## src/rtl/wb_forwarder.sv

```systemverilog
// Writeback / forwarding producer.
// Merges load results (always accepted, highest priority) with execute results
// (buffered in a small FIFO) into one registered write port per cycle. The
// registered strobes, key and value double as the forwarding bus.
module wb_forwarder #(
  parameter int DEPTH = 2,
  parameter int CW    = $clog2(DEPTH + 1)
) (
  input  logic          clk,
  input  logic          rstn,
  input  logic          ex_valid,
  output logic          ex_ready,
  input  logic          ex_writes,
  input  logic          ex_is_float,
  input  logic [4:0]    ex_rd,
  input  logic [31:0]   ex_value,
  input  logic          mem_valid,
  input  logic          mem_is_float,
  input  logic [4:0]    mem_rd,
  input  logic [31:0]   mem_value,
  output logic          reg_we,
  output logic          freg_we,
  output logic [4:0]    wb_key,
  output logic [31:0]   wb_value,
  output logic [CW-1:0] pending
);

  localparam int PW = (DEPTH > 1) ? $clog2(DEPTH) : 1;

  typedef struct packed {
    logic        is_float;
    logic [4:0]  rd;
    logic [31:0] value;
  } entry_t;

  entry_t        fifo_mem [DEPTH];
  logic [PW-1:0] rd_ptr_reg, rd_ptr_next;
  logic [PW-1:0] wr_ptr_reg, wr_ptr_next;
  logic [CW-1:0] count_reg, count_next;

  logic          fifo_empty;
  logic          push, store, pop, bypass;
  logic          sel_valid;
  entry_t        ex_entry, mem_entry, head_entry, sel_entry;

  logic          reg_we_reg, reg_we_next;
  logic          freg_we_reg, freg_we_next;
  logic [4:0]    key_reg, key_next;
  logic [31:0]   value_reg, value_next;

  assign ex_entry   = '{is_float: ex_is_float,  rd: ex_rd,  value: ex_value};
  assign mem_entry  = '{is_float: mem_is_float, rd: mem_rd, value: mem_value};
  assign head_entry = fifo_mem[rd_ptr_reg];
  assign fifo_empty = (count_reg == '0);

  // Readiness depends on occupancy only, so a pop in the same cycle never
  // opens a slot for the incoming entry.
  assign ex_ready = (count_reg < CW'(DEPTH));

  // Arbitration: load first, then oldest queued entry, then bypass of a
  // fresh entry into an empty FIFO; non-writing entries are simply dropped.
  always_comb begin
    push         = ex_valid && ex_ready;
    pop          = !mem_valid && !fifo_empty;
    bypass       = !mem_valid && fifo_empty && push && ex_writes;
    store        = push && ex_writes && !bypass;
    sel_valid    = 1'b0;
    sel_entry    = ex_entry;
    if (mem_valid) begin
      sel_valid = 1'b1;
      sel_entry = mem_entry;
    end else if (pop) begin
      sel_valid = 1'b1;
      sel_entry = head_entry;
    end else if (bypass) begin
      sel_valid = 1'b1;
      sel_entry = ex_entry;
    end
    count_next   = count_reg + CW'(store) - CW'(pop);
    wr_ptr_next  = store ? wr_ptr_reg + 1'b1 : wr_ptr_reg;
    rd_ptr_next  = pop ? rd_ptr_reg + 1'b1 : rd_ptr_reg;
    // x0 is hard-wired zero: its slot is consumed but no integer write issues.
    reg_we_next  = sel_valid && !sel_entry.is_float && (sel_entry.rd != 5'd0);
    freg_we_next = sel_valid && sel_entry.is_float;
    key_next     = sel_valid ? sel_entry.rd : key_reg;
    value_next   = sel_valid ? sel_entry.value : value_reg;
  end

  // FIFO storage; contents need no reset because pointers and count do.
  always_ff @(posedge clk) begin
    if (store) begin
      fifo_mem[wr_ptr_reg] <= ex_entry;
    end
  end

  // Pointer, occupancy and output registers.
  always_ff @(posedge clk or negedge rstn) begin
    if (!rstn) begin
      rd_ptr_reg  <= '0;
      wr_ptr_reg  <= '0;
      count_reg   <= '0;
      reg_we_reg  <= 1'b0;
      freg_we_reg <= 1'b0;
      key_reg     <= '0;
      value_reg   <= '0;
    end else begin
      rd_ptr_reg  <= rd_ptr_next;
      wr_ptr_reg  <= wr_ptr_next;
      count_reg   <= count_next;
      reg_we_reg  <= reg_we_next;
      freg_we_reg <= freg_we_next;
      key_reg     <= key_next;
      value_reg   <= value_next;
    end
  end

  assign reg_we   = reg_we_reg;
  assign freg_we  = freg_we_reg;
  assign wb_key   = key_reg;
  assign wb_value = value_reg;
  assign pending  = count_reg;

endmodule

```

## config.mk

```make
export PLATFORM = ihp-sg13g2
export DESIGN_NAME = wb_forwarder
export DESIGN_NICKNAME = d
export VERILOG_FILES = /design/src/rtl/wb_forwarder.sv
export SDC_FILE = /design/constraint.sdc
export NUM_CORES = 1
export LEC_CHECK = 0
export ABC_CLOCK_PERIOD_IN_PS = 2290
export BUFFER_PORTS_ARGS = -buffer_cell sg13g2_buf_2
export CAP_MARGIN = 20
export CORE_ASPECT_RATIO = 2
export CORE_UTILIZATION = 60
export DETAILED_ROUTE_END_ITERATION = 10
export GPL_ROUTABILITY_DRIVEN = 0
export PLACE_DENSITY_LB_ADDON = 0.3
export SLEW_MARGIN = 25
export SYNTH_ARGS = -nofsm -noshare
export SYNTH_HDL_FRONTEND = slang
export SYNTH_SLANG_ARGS = --single-unit
```

## constraint.sdc

```tcl
create_clock -name clk -period 2.29 [get_ports clk]
set_input_delay 0.1145 -clock clk [delete_from_list [all_inputs] [get_ports clk]]
set_output_delay 0.1145 -clock clk [all_outputs]
set_load 0.01 [all_outputs]
```

# Word level (Yosys, flattened, before mapping)
# Memory sizes are Yosys's and may differ from the RTL's.
# Cells that the tools add are included.
# classes
n_addsub	4
order_cmp	1
mux	7
reduce_logical	16
# ops
op	count
38-bit 2-to-1 mux	2
1-bit logical AND	10
1-bit 2-to-1 mux	5
5-bit nonzero test	1
1-bit logical NOT	4
1-bit adder (second input constant)	2
2-bit by 1-bit adder with 2-bit output	1
2-bit logical NOT	1
2-bit less-than comparator (second input constant)	1
2-bit by 1-bit subtractor with 2-bit output	1
# word_totals
register_bits	43
ram_bits	76
input_bits	81
output_inout_bits	42
word_cells	36
n_memories	1
# mem_list
memory	depth	width	rd	rd_clocked_by_memory_dff	wr	line	rtl
fifo_mem	2	38	1	0	1	36	entry_t fifo_mem [DEPTH];

# Logic depth before layout (Yosys ltp)
# Gate-level depths: netlist (run 1).
# depth
word_depth	9
depth_mapped	8
mapped_depth_nobuf	5

# Worst setup path before layout (run 1)
# Ideal clock, no wire load.
# synth_path
path_kind	register -> register
startpoint	reg count_reg[1] (netlist: pending[1])
endpoint	reg key_reg[0] (netlist: wb_key[0])
setup_time_ns	0.122
t_arrival_ns	0.909
t_required_ns	2.168
path_slack_ns	1.259
path_stages_with_launch	8
path_buffers	3
synth_period_minus_slack_ns	1.031
cell_sequence	dfrbpq_1 or2_1 buf_2 nor2_1 and2_1 buf_4 buf_8 mux2_1
# synth_via
elab_chain_len	7
word_cells_on_any_way	13
classes_between	1 x order compare; 5 x mux; 7 x reduce/logical
# synth_rtl
item	line	rtl
start, declared	39	logic [CW-1:0] count_reg, count_next;
start signal, assigned	109	count_reg <= count_next;
2-bit less-than comparator or 2-bit logical NOT (tied branches)	58, 54	
1-bit logical AND, on equally long branches	63, 65	
1-bit logical AND (2 in series)	65	bypass = !mem_valid && fifo_empty && push && ex_writes;
1-bit 2-to-1 mux	75	end else if (bypass) begin
1-bit 2-to-1 mux	72	end else if (pop) begin
1-bit 2-to-1 mux	69	if (mem_valid) begin
end signal, assigned	112	key_reg <= key_next;
end, declared	48	logic [4:0] key_reg, key_next;
# Parallel ways exist; a longest one is shown, timed or not.
# A chain may end at the register's enable or synchronous reset.

# Final worst setup path (run 1)
# layout_path
startpoint	reg count_reg[0] (netlist: pending[0])
endpoint	reg value_reg[22] (netlist: wb_value[22])
# layout_via
elab_chain_len	7
word_cells_on_any_way	13
classes_between	1 x order compare; 5 x mux; 7 x reduce/logical
# layout_rtl
item	line	rtl
2-bit less-than comparator or 2-bit logical NOT (tied branches)	58, 54	
1-bit logical AND, on equally long branches	63, 65	
1-bit logical AND (2 in series)	65	
1-bit 2-to-1 mux	75	
1-bit 2-to-1 mux	72	
1-bit 2-to-1 mux	69	
end signal, assigned	113	value_reg <= value_next;
end, declared	49	logic [31:0] value_reg, value_next;
# Parallel ways exist; a longest one is shown, timed or not.

==> results of run 1 <==
[power breakdown]
group          internal (mW)  switching (mW)
Sequential              4.22           0.392
Clock                   2.08           0.839
Combinational           1.27            1.18
Total                   7.58            2.41
[per-layer routing]
metal	up-vias	GRT usage [%]	routed length (um)
Metal1	2527	-	-
Metal2	2453	33.2	13800
Metal3	235	16.3	9470
Metal4	4	0.739	1590
Metal5	-	0	9
[worst max-delay path, delay by kind of cell, from the launching register on]
family	cells	cell delay, ns
compound gates	1	0.06
buf+inv	2	0.43
simple gates	4	0.64
flops	1	0.23
[path summary, 6_finish.rpt]
| check | start | endpoint | slack [ns] |
|---|---|---|---|
| setup / recovery | pending[0]$_DFF_PN0_ | wb_value[22]$_DFFE_PN0P_ | 0.78 |
| hold / removal | mem_is_float | reg_we$_DFF_PN0_ | 0.02 |
| setup reg to reg | pending[0]$_DFF_PN0_ | wb_value[22]$_DFFE_PN0P_ | 0.78 |
| hold reg to reg | wb_value[25]$_DFFE_PN0P_ | wb_value[25]$_DFFE_PN0P_ | 0.28 |
| max in group asynchronous | rstn | wb_value[24]$_DFFE_PN0P_ | 1.29 |
| min in group asynchronous | rstn | wb_value[31]$_DFFE_PN0P_ | 0.34 |
[kinds of logic (layout without fill, tap and decap cells)]
logic type	count (synthesis)	after routing	synth area share, %
AOI/OAI and AO/OA	85	85	7.56
other	1	76	0.0686
buffers and inverters	48	322	5.81
muxes	114	114	19.5
xor gates and xnor gates	3	3	0.412
and+or+nand+nor	154	154	11.5
DFF	119	119	55.1
[area by class of cell]
class,instances,area share [%]
clock buffers,49,10.1
clock inverters,9,0.330
inverters,9,0.330
multi-input cells,356,27.8
flip-flops and latches,119,39.2
tie cells,76,3.71
repair buffers,255,18.5
[cells in the final DEF, fill, tap and decap left out]
master / instances
a221oi_1: 5
buf_2: 122
nand2_2: 1
nor2b_1: 2
tiehi: 76
buf_1: 59
buf_8: 33
nand2b_1: 4
dlygate4sd3_1: 74
xnor2_1: 2
mux2_1: 114
nor4_1: 1
buf_16: 16
nand2_1: 35
inv_1: 18
and2_1: 2
a21oi_1: 38
nor2_2: 3
nand3_1: 1
nor2_1: 69
xor2_1: 1
a22oi_1: 1
or2_1: 1
o21ai_1: 41
nor3_1: 35
dfrbpq_1: 119
[per-stage QoR]
step / power, mW / setup WS, ns / hold WS, ns / instances / utilization (%)
2_1_floorplan: 6.18 / 1.26 / 0.212 / 599 / -
3_3_place_gp: 6.78 / 0.855 / 0.271 / 741 / 69.8
3_5_place_dp: 6.90 / 0.822 / 0.276 / 741 / 69.8
4_1_cts: 9.90 / 0.786 / 0.00681 / 873 / 85.7
5_1_grt: 10.4 / 0.666 / 0.0106 / 873 / 85.7
6_report: 9.99 / 0.781 / 0.0231 / 873 / 85.7
[what timing repair did]
action | CTS | global route
hold endpoints to repair | 112 | 0
hold buffers | 74 | 0
gates resized for setup | 0 | 0
==> flow_summary.json, run 1 <==
{
  "vias": 5219,
  "numCtsBuffers": 49,
  "yosysSeqAreaShare_pct": 55.1,
  "synth.area.top_cells": "dfrbpq_1 55%, mux2_1 20%, nor2_1 4.7%",
  "syn_avg_cell_area_sq_um": 20.2,
  "violations": "fanout limit",
  "critPathLaunchType": "flip-flop",
  "drtIter0Drc": 311,
  "leakagePower_nw": 312,
  "fill_cells": 520,
  "slowest_stage": "dfrbpq_1",
  "grtUsageTotal_pct": 12.1,
  "die_h_um": 223,
  "end_kind": "flip-flop",
  "dpl-instance-area_sq_um": 12100,
  "dpl.hpwl_um": 16700,
  "io_buffers": 122,
  "ios": 123,
  "ys_warn_count": 1,
  "worst_hold_path.num_cells": 3,
  "largest_reg_flops": 76,
  "fin_crit_ns": 1.51,
  "setup_tns_ns": 0,
  "synth_commonest_cells": "119 x dfrbpq_1, 114 x mux2_1, 69 x nor2_1, 41 x o21ai_1, 38 x a21oi_1",
  "diodes": 0,
  "rsz0062_at_grt": "false",
  "rows": 49,
  "finalMaxSlewViolations": 0,
  "finalHoldViolCount": 0,
  "critPathKind": "reg2reg",
  "grt_pass1_wl_um": 38300,
  "cp_cell_sequence": "or2_1, nor2_1, and2_1, buf_1, buf_1, nand2_1, o21ai_1",
  "path_clk_slew_ns": 0.02,
  "critical_path_required_ns": 2.51,
  "worstMarginPinSlew_ns": 0.311,
  "netlist.area_leader.share_pct": 55.1,
  "cp_common_cell": "buf_1",
  "cap_violations": 0,
  "taps": 0,
  "syn_to_final_growth_pct": 40.4,
  "min_period_over_period_pct": 65.9,
  "wl_per_cell_um": 28.4,
  "worst_hold_path_type": "in2reg",
  "powerDensity_nw_per_um2": 672,
  "ys_types": 26,
  "critPathMaxStageDelay_ns": 0.23,
  "yosysMostFrequentCell": "dfrbpq_1",
  "synthFlopType": "dfrbpq_1",
  "htree_levels": 5,
  "viasPerCell": 5.98,
  "critPathArrivalTime_ns": 1.73,
  "wirelength_um": 24800,
  "cts_buffer_depth": 3,
  "gr-total-overflow": 0,
  "yosysTopAreaCell": "dfrbpq_1",
  "synth_cells": 524,
  "clock-root-buffer": "buf_8",
  "max-slew-margin-rel_pct": 87.6,
  "ant_nets": 0,
  "drive_gt1_share_pct": 20.0,
  "insertion_delay_ns": 0.37,
  "grt_max_degree": 17,
  "stdcell_area_sq_um": 14900,
  "final_nets": 947,
  "reg2reg_depth": 7,
  "synth_area_sq_um": 10600,
  "design.core.area_sq_um": 17300,
  "vdd_drop_max_v": 0.00760,
  "skew_ns": 0.00865,
  "largest-register": "fifo_mem",
  "die_w_um": 129,
  "clock-sinks": 119,
  "firstDrtPassIters": 5,
  "drv_fanout": 1,
  "fp.dieArea_sq_um": 28700,
  "multi_input_area_sq_um": 4130,
  "critPathMaxFanout": 8,
  "status": "complete, but fails checks",
  "post-cts-setup-buffers": 0,
  "drcViolationCount": 0,
  "antenna_found_initial": 0,
  "finalSetupViolCount": 0,
  "timing.fmax_mhz": 663,
  "tritoncts": "done",
  "initial_core_util_pct": 61.0,
  "ys_ff_latch": 119,
  "grt_pass1_vias": 5325,
  "seq_area_sq_um": 5830
}
Note: power is estimated with default switching activity, not from simulation.
==> run 2, diff against run 1 <==
Settings changed: ABC_AREA set to 1, ABC_CLOCK_PERIOD_IN_PS 2290 to 1200, CORE_UTILIZATION 60 to 50.
Clock period 2.29 ns to 1.2 ns, I/O delays scaled along.
==> run 2 against run 1 <==
Effect of this change:
- clock power is 89% higher
- first-iteration DRC count rose by 43%
- register-to-register slack worse by 0.74 ns
- combinational power rose by 72%
- critical endpoint is now fifo_mem[1][30]$_DFFE_PP_
- fmax is 30% higher
- the flow still finishes with violations (fanout limit)
==> flow_summary.json, run 2 <==
{
  "status": "complete, but fails checks",
  "violations": "fanout limit",
  "drcViolationCount": 0,
  "fin_util_pct": 74.4,
  "yosysTopAreaCell": "dfrbpq_1",
  "crit_buf_inv": 5,
  "layout_commonest_cell": "nand2_1",
  "powerDensity_nw_per_um2": 1200,
  "io_buffers": 122,
  "drive_gt1_share_pct": 21.4,
  "cts_buffer_depth": 3,
  "fill_cells": 866,
  "rows": 53,
  "synth_commonest_cells": "157 x nand2_1, 119 x dfrbpq_1, 113 x o21ai_1, 95 x inv_1, 25 x a22oi_1",
  "critPathLaunchType": "flip-flop",
  "drv_fanout": 1,
  "largest-register": "fifo_mem",
  "firstDrtPassIters": 5,
  "skew_ns": 0.00605,
  "cp_top_family": "buffers and inverters",
  "max-slew-margin-rel_pct": 89.8,
  "setup_tns_ns": 0,
  "ys_ff_latch": 119,
  "end_kind": "flip-flop",
  "worstMarginPinSlew_ns": 0.256,
  "ant_nets": 0,
  "critPathKind": "reg2reg",
  "grtUsageTotal_pct": 10.6,
  "fin_crit_ns": 1.16,
  "grt_pass1_vias": 5715,
  "wirelength_um": 25400,
  "ios": 123,
  "initial_core_util_pct": 51.5,
  "dr_wl_metal3_um": 9550,
  "vias": 5752,
  "ys_warn_count": 1,
  "netlist.area_leader.share_pct": 55.3,
  "finalMaxSlewViolations": 0,
  "rsz0062_at_grt": "true",
  "dpl-instance-area_sq_um": 12300,
  "viasPerCell": 5.58,
  "wl_per_cell_um": 24.7,
  "finalSetupViolCount": 0,
  "path_clk_slew_ns": 0.02,
  "synth_area_sq_um": 10500,
  "cap_violations": 0,
  "die_h_um": 240,
  "yosysSeqAreaShare_pct": 55.3,
  "final_nets": 1104,
  "slowest_stage": "dfrbpq_1",
  "grt_max_degree": 17,
  "layout_setup_ws_ns": 0.0392,
  "insertion_delay_ns": 0.36,
  "leakagePower_nw": 469,
  "synthFlopType": "dfrbpq_1",
  "critPathArrivalTime_ns": 1.39,
  "stdcell_area_sq_um": 15200,
  "tritoncts": "done",
  "diodes": 0,
  "critical_path_required_ns": 1.43,
  "wl_metal4_um": 1440,
  "syn_to_final_growth_pct": 44.4,
  "design.core.area_sq_um": 20500,
  "clock-root-buffer": "buf_8",
  "timing.fmax_mhz": 861,
  "pre_cts_ws_ns": -0.0630,
  "synth_cells": 659,
  "hold-worst-slack_ns": 0.0122,
  "worst_hold_path_type": "in2reg",
  "die_w_um": 138,
  "metal2_length_um": 14400,
  "gr-total-overflow": 0,
  "largest_reg_flops": 76,
  "min_period_over_period_pct": 96.7,
  "finalHoldViolCount": 0,
  "vdd_drop_max_v": 0.0138,
  "critPathMaxStageDelay_ns": 0.22,
  "taps": 0,
  "htree_levels": 5,
  "antenna_found_initial": 0,
  "cp_common_cell": "buf_4",
  "fp.dieArea_sq_um": 33100,
  "cp_cell_sequence": "nor3_2, buf_8, inv_4, nand3_1, buf_4, buf_4, buf_1, nand2_1, o21ai_1",
  "dpl.hpwl_um": 17900,
  "drtIter0Drc": 446,
  "ys_types": 25,
  "syn_avg_cell_area_sq_um": 16.0,
  "synth.area.top_cells": "dfrbpq_1 55%, nand2_1 11%, o21ai_1 9.7%",
  "clock-sinks": 119,
  "critPathMaxFanout": 6,
  "numCtsBuffers": 49,
  "yosysMostFrequentCell": "nand2_1",
  "grt_pass1_wl_um": 39600,
  "most-common-layout-cells": "156 x nand2_1, 145 x buf_2, 119 x dfrbpq_1"
}
[run 2: power breakdown]
part	switching, mW	internal [mW]	total [mW]
registers	0.657	7.92	8.57
logic	2.31	1.91	4.22
clock network	1.57	3.96	5.53
total	4.53	13.8	18.3
[run 2: repair_timing]
action,4_1_cts,5_1_grt
hold endpoints to repair,114,0
setup buffers,4,5
pin swaps,2,2
endpoints found under the setup margin,34,71
hold buffers,73,0
resized for setup,4,32
[run 2: tightest hold or removal path, stage by stage]
cell and delay (ns):
buf_2 0.06, nand2_1 0.05, nand2_1 0.06, a221oi_1 0.06, a21oi_1 0.04
[run 2: logic make-up after synthesis]
group	count (synthesis)	synth area share [%]
buf+inv	142	10.6
other cells	1	0.0688
xor+xnor	2	0.275
compound gates	180	16.8
simple gates	201	14.5
flops	119	55.3
mux	14	2.41
[run 2: final timing paths]
path | startpoint | endpoint | slack (ns) | cells after the start
setup / recovery | pending[1]$_DFF_PN0_ | fifo_mem[1][30]$_DFFE_PP_ | 0.04 | 9
hold / removal | mem_value[3] | wb_value[3]$_DFFE_PN0P_ | 0.01 | 5
setup reg to reg | pending[1]$_DFF_PN0_ | fifo_mem[1][30]$_DFFE_PP_ | 0.04 | 9
hold reg to reg | wb_value[11]$_DFFE_PN0P_ | wb_value[11]$_DFFE_PN0P_ | 0.29 | 2
max in group asynchronous | rstn | wb_value[13]$_DFFE_PN0P_ | 0.44 | 4
min in group asynchronous | rstn | wb_key[1]$_DFFE_PN0P_ | 0.30 | 2
[run 2: cell type report]
type | count | area, sq um | area share (%)
Inverter | 97 | 535 | 3.51
Multi-Input combinational cell | 397 | 3590 | 23.6
Timing Repair Buffer | 283 | 3170 | 20.8
Sequential cell | 119 | 5830 | 38.3
Clock inverter | 9 | 49.0 | 0.322
Clock buffer | 49 | 1500 | 9.88
Tie cell | 76 | 552 | 3.62
[run 2: layer usage]
layer	global-route usage (%)	up-vias	share of wire, %
Metal3	13.8	226	38
Metal4	0.658	4	5.7
Metal5	0	-	0.21
Metal1	-	2910	-
Metal2	30.1	2612	57
[run 2: metrics by stage]
step | std cells | total power [mW]
3_5_place_dp | 891 | 12.4
4_1_cts | 1026 | 18.2
6_report | 1030 | 18.3
5_1_grt | 1030 | 19.1
2_1_floorplan | 734 | 10.9
3_3_place_gp | 891 | 12.2
==> run 3, diff against run 2 <==
Settings changed: CORE_UTILIZATION 50 to 40.
==> run 3 against run 2 <==
Effect of this change:
- via count down 5.3%
- worst hold slack better by 0.019 ns
- clock-buffer cell count unchanged
- wire length decreased by 6.7%
- combinational power down 0.9%
- the run still ends with fanout limit unresolved
- sequential share of layout area is 0.14 points lower
- worst setup slack improved by 0.041 ns
- critical endpoint is now wb_value[29]$_DFFE_PN0P_
==> flow_summary.json, run 3 (synthesis results as in run 2) <==
{
  "rsz0062_at_grt": "false",
  "drtIter0Drc": 324,
  "fp.dieArea_sq_um": 39600,
  "max-slew-margin-rel_pct": 90.3,
  "leakagePower_nw": 783,
  "multi_input_area_sq_um": 3590,
  "metal2_length_um": 13600,
  "vdd_drop_max_v": 0.0216,
  "clock-sinks": 119,
  "firstDrtPassIters": 4,
  "layout_setup_ws_ns": 0.0801,
  "reg2reg_slack_ns": 0.08,
  "ios": 123,
  "grtUsageTotal_pct": 8.31,
  "critPathArrivalTime_ns": 1.35,
  "antenna_found_initial": 0,
  "initial_core_util_pct": 40.7,
  "clock-root-buffer": "buf_8",
  "design.core.area_sq_um": 25900,
  "p_total_mw": 18.2,
  "finalHoldViolCount": 0,
  "vias": 5450,
  "status": "complete, but fails checks",
  "grt_pass1_vias": 5594,
  "dr_wl_metal3_um": 9230,
  "grt_pass1_wl_um": 36700,
  "htree_levels": 5,
  "place_inst": 896,
  "worst_hold_path_type": "in2reg",
  "critPathMaxFanout": 6,
  "diodes": 0,
  "drcViolationCount": 0,
  "cts_buffer_depth": 3,
  "largest-register": "fifo_mem",
  "insertion_delay_ns": 0.37,
  "io_buffers": 122,
  "end_kind": "flip-flop",
  "worstMarginPinSlew_ns": 0.242,
  "wirelength_um": 23700,
  "rows": 60,
  "setup_tns_ns": 0,
  "fill_cells": 1399,
  "drv_fanout": 1,
  "grt_max_degree": 17,
  "powerDensity_nw_per_um2": 1190,
  "critical_path_required_ns": 1.43,
  "timing.fmax_mhz": 893,
  "ant_nets": 0,
  "wl_metal4_um": 932,
  "pre_cts_ws_ns": -0.0220,
  "viasPerCell": 5.29,
  "largest_reg_flops": 76,
  "critPathLaunchType": "flip-flop",
  "path_clk_slew_ns": 0.02,
  "critPathKind": "reg2reg",
  "cap_violations": 0,
  "fin_crit_ns": 1.12,
  "die_h_um": 265,
  "numCtsBuffers": 49,
  "hold-worst-slack_ns": 0.0311,
  "finalSetupViolCount": 0,
  "seq_area_sq_um": 5830,
  "most-common-layout-cells": "157 x nand2_1, 145 x buf_2, 119 x dfrbpq_1",
  "syn_to_final_growth_pct": 44.9,
  "die_w_um": 150,
  "final_nets": 1105,
  "wl_per_cell_um": 23.0,
  "dpl-instance-area_sq_um": 12400,
  "drive_gt1_share_pct": 21.4,
  "layout_commonest_cell": "nand2_1",
  "skew_ns": 0.0115,
  "fin_util_pct": 59.0,
  "stdcell_area_sq_um": 15300,
  "taps": 0,
  "dpl.hpwl_um": 17900,
  "tritoncts": "done",
  "violations": "fanout limit",
  "min_period_over_period_pct": 93.3,
  "finalMaxSlewViolations": 0,
  "gr-total-overflow": 0,
  "final_cells": 1031
}
-- run 3: path summary, 6_finish.rpt --
kind / start / end / cells after the start
worst min register to register: wb_value[10]$_DFFE_PN0P_ / wb_value[10]$_DFFE_PN0P_ / 2
worst min-delay path: mem_rd[0] / wb_key[0]$_DFFE_PN0P_ / 5
max in group asynchronous: rstn / freg_we$_DFF_PN0_ / 4
worst max register to register: pending[0]$_DFF_PN0_ / wb_value[29]$_DFFE_PN0P_ / 6
worst max-delay path: pending[0]$_DFF_PN0_ / wb_value[29]$_DFFE_PN0P_ / 6
min in group asynchronous: rstn / wb_value[11]$_DFFE_PN0P_ / 2
-- run 3: what timing repair did --
action | in CTS | in global routing
resized for setup | 0 | 22
endpoints found under the setup margin | 9 | 86
pin swaps | 1 | 1
hold buffers | 74 | 0
setup buffers | 1 | 2
hold endpoints to repair | 113 | 0
-- run 3: area by class of cell --
cell class / instances / share of cell area, %
Clock buffer: 49 / 9.84
Timing Repair Buffer: 284 / 21.1
Clock inverter: 9 / 0.321
Inverter: 97 / 3.50
Multi-Input combinational cell: 397 / 23.5
Tie cell: 76 / 3.61
Sequential cell: 119 / 38.1
-- run 3: critical path, stage by stage, from the launching register on --
cell	delay, ns
dfrbpq_1	0.18
nor3_2	0.19
buf_1	0.12
buf_1	0.15
buf_1	0.17
a221oi_1	0.11
a21oi_1	0.08
-- run 3: layer usage --
layer	global-route usage (%)	vias to the layer above	part of all wire, %
Metal4	0.170	0	3.9
Metal1	-	2916	-
Metal5	0	-	0
Metal2	22.6	2389	57
Metal3	11.5	145	39
-- run 3: power by group --
group / switching, mW / internal, mW
Sequential: 0.584 / 7.92
Clock: 1.56 / 3.96
Combinational: 2.24 / 1.94
Total: 4.38 / 13.8
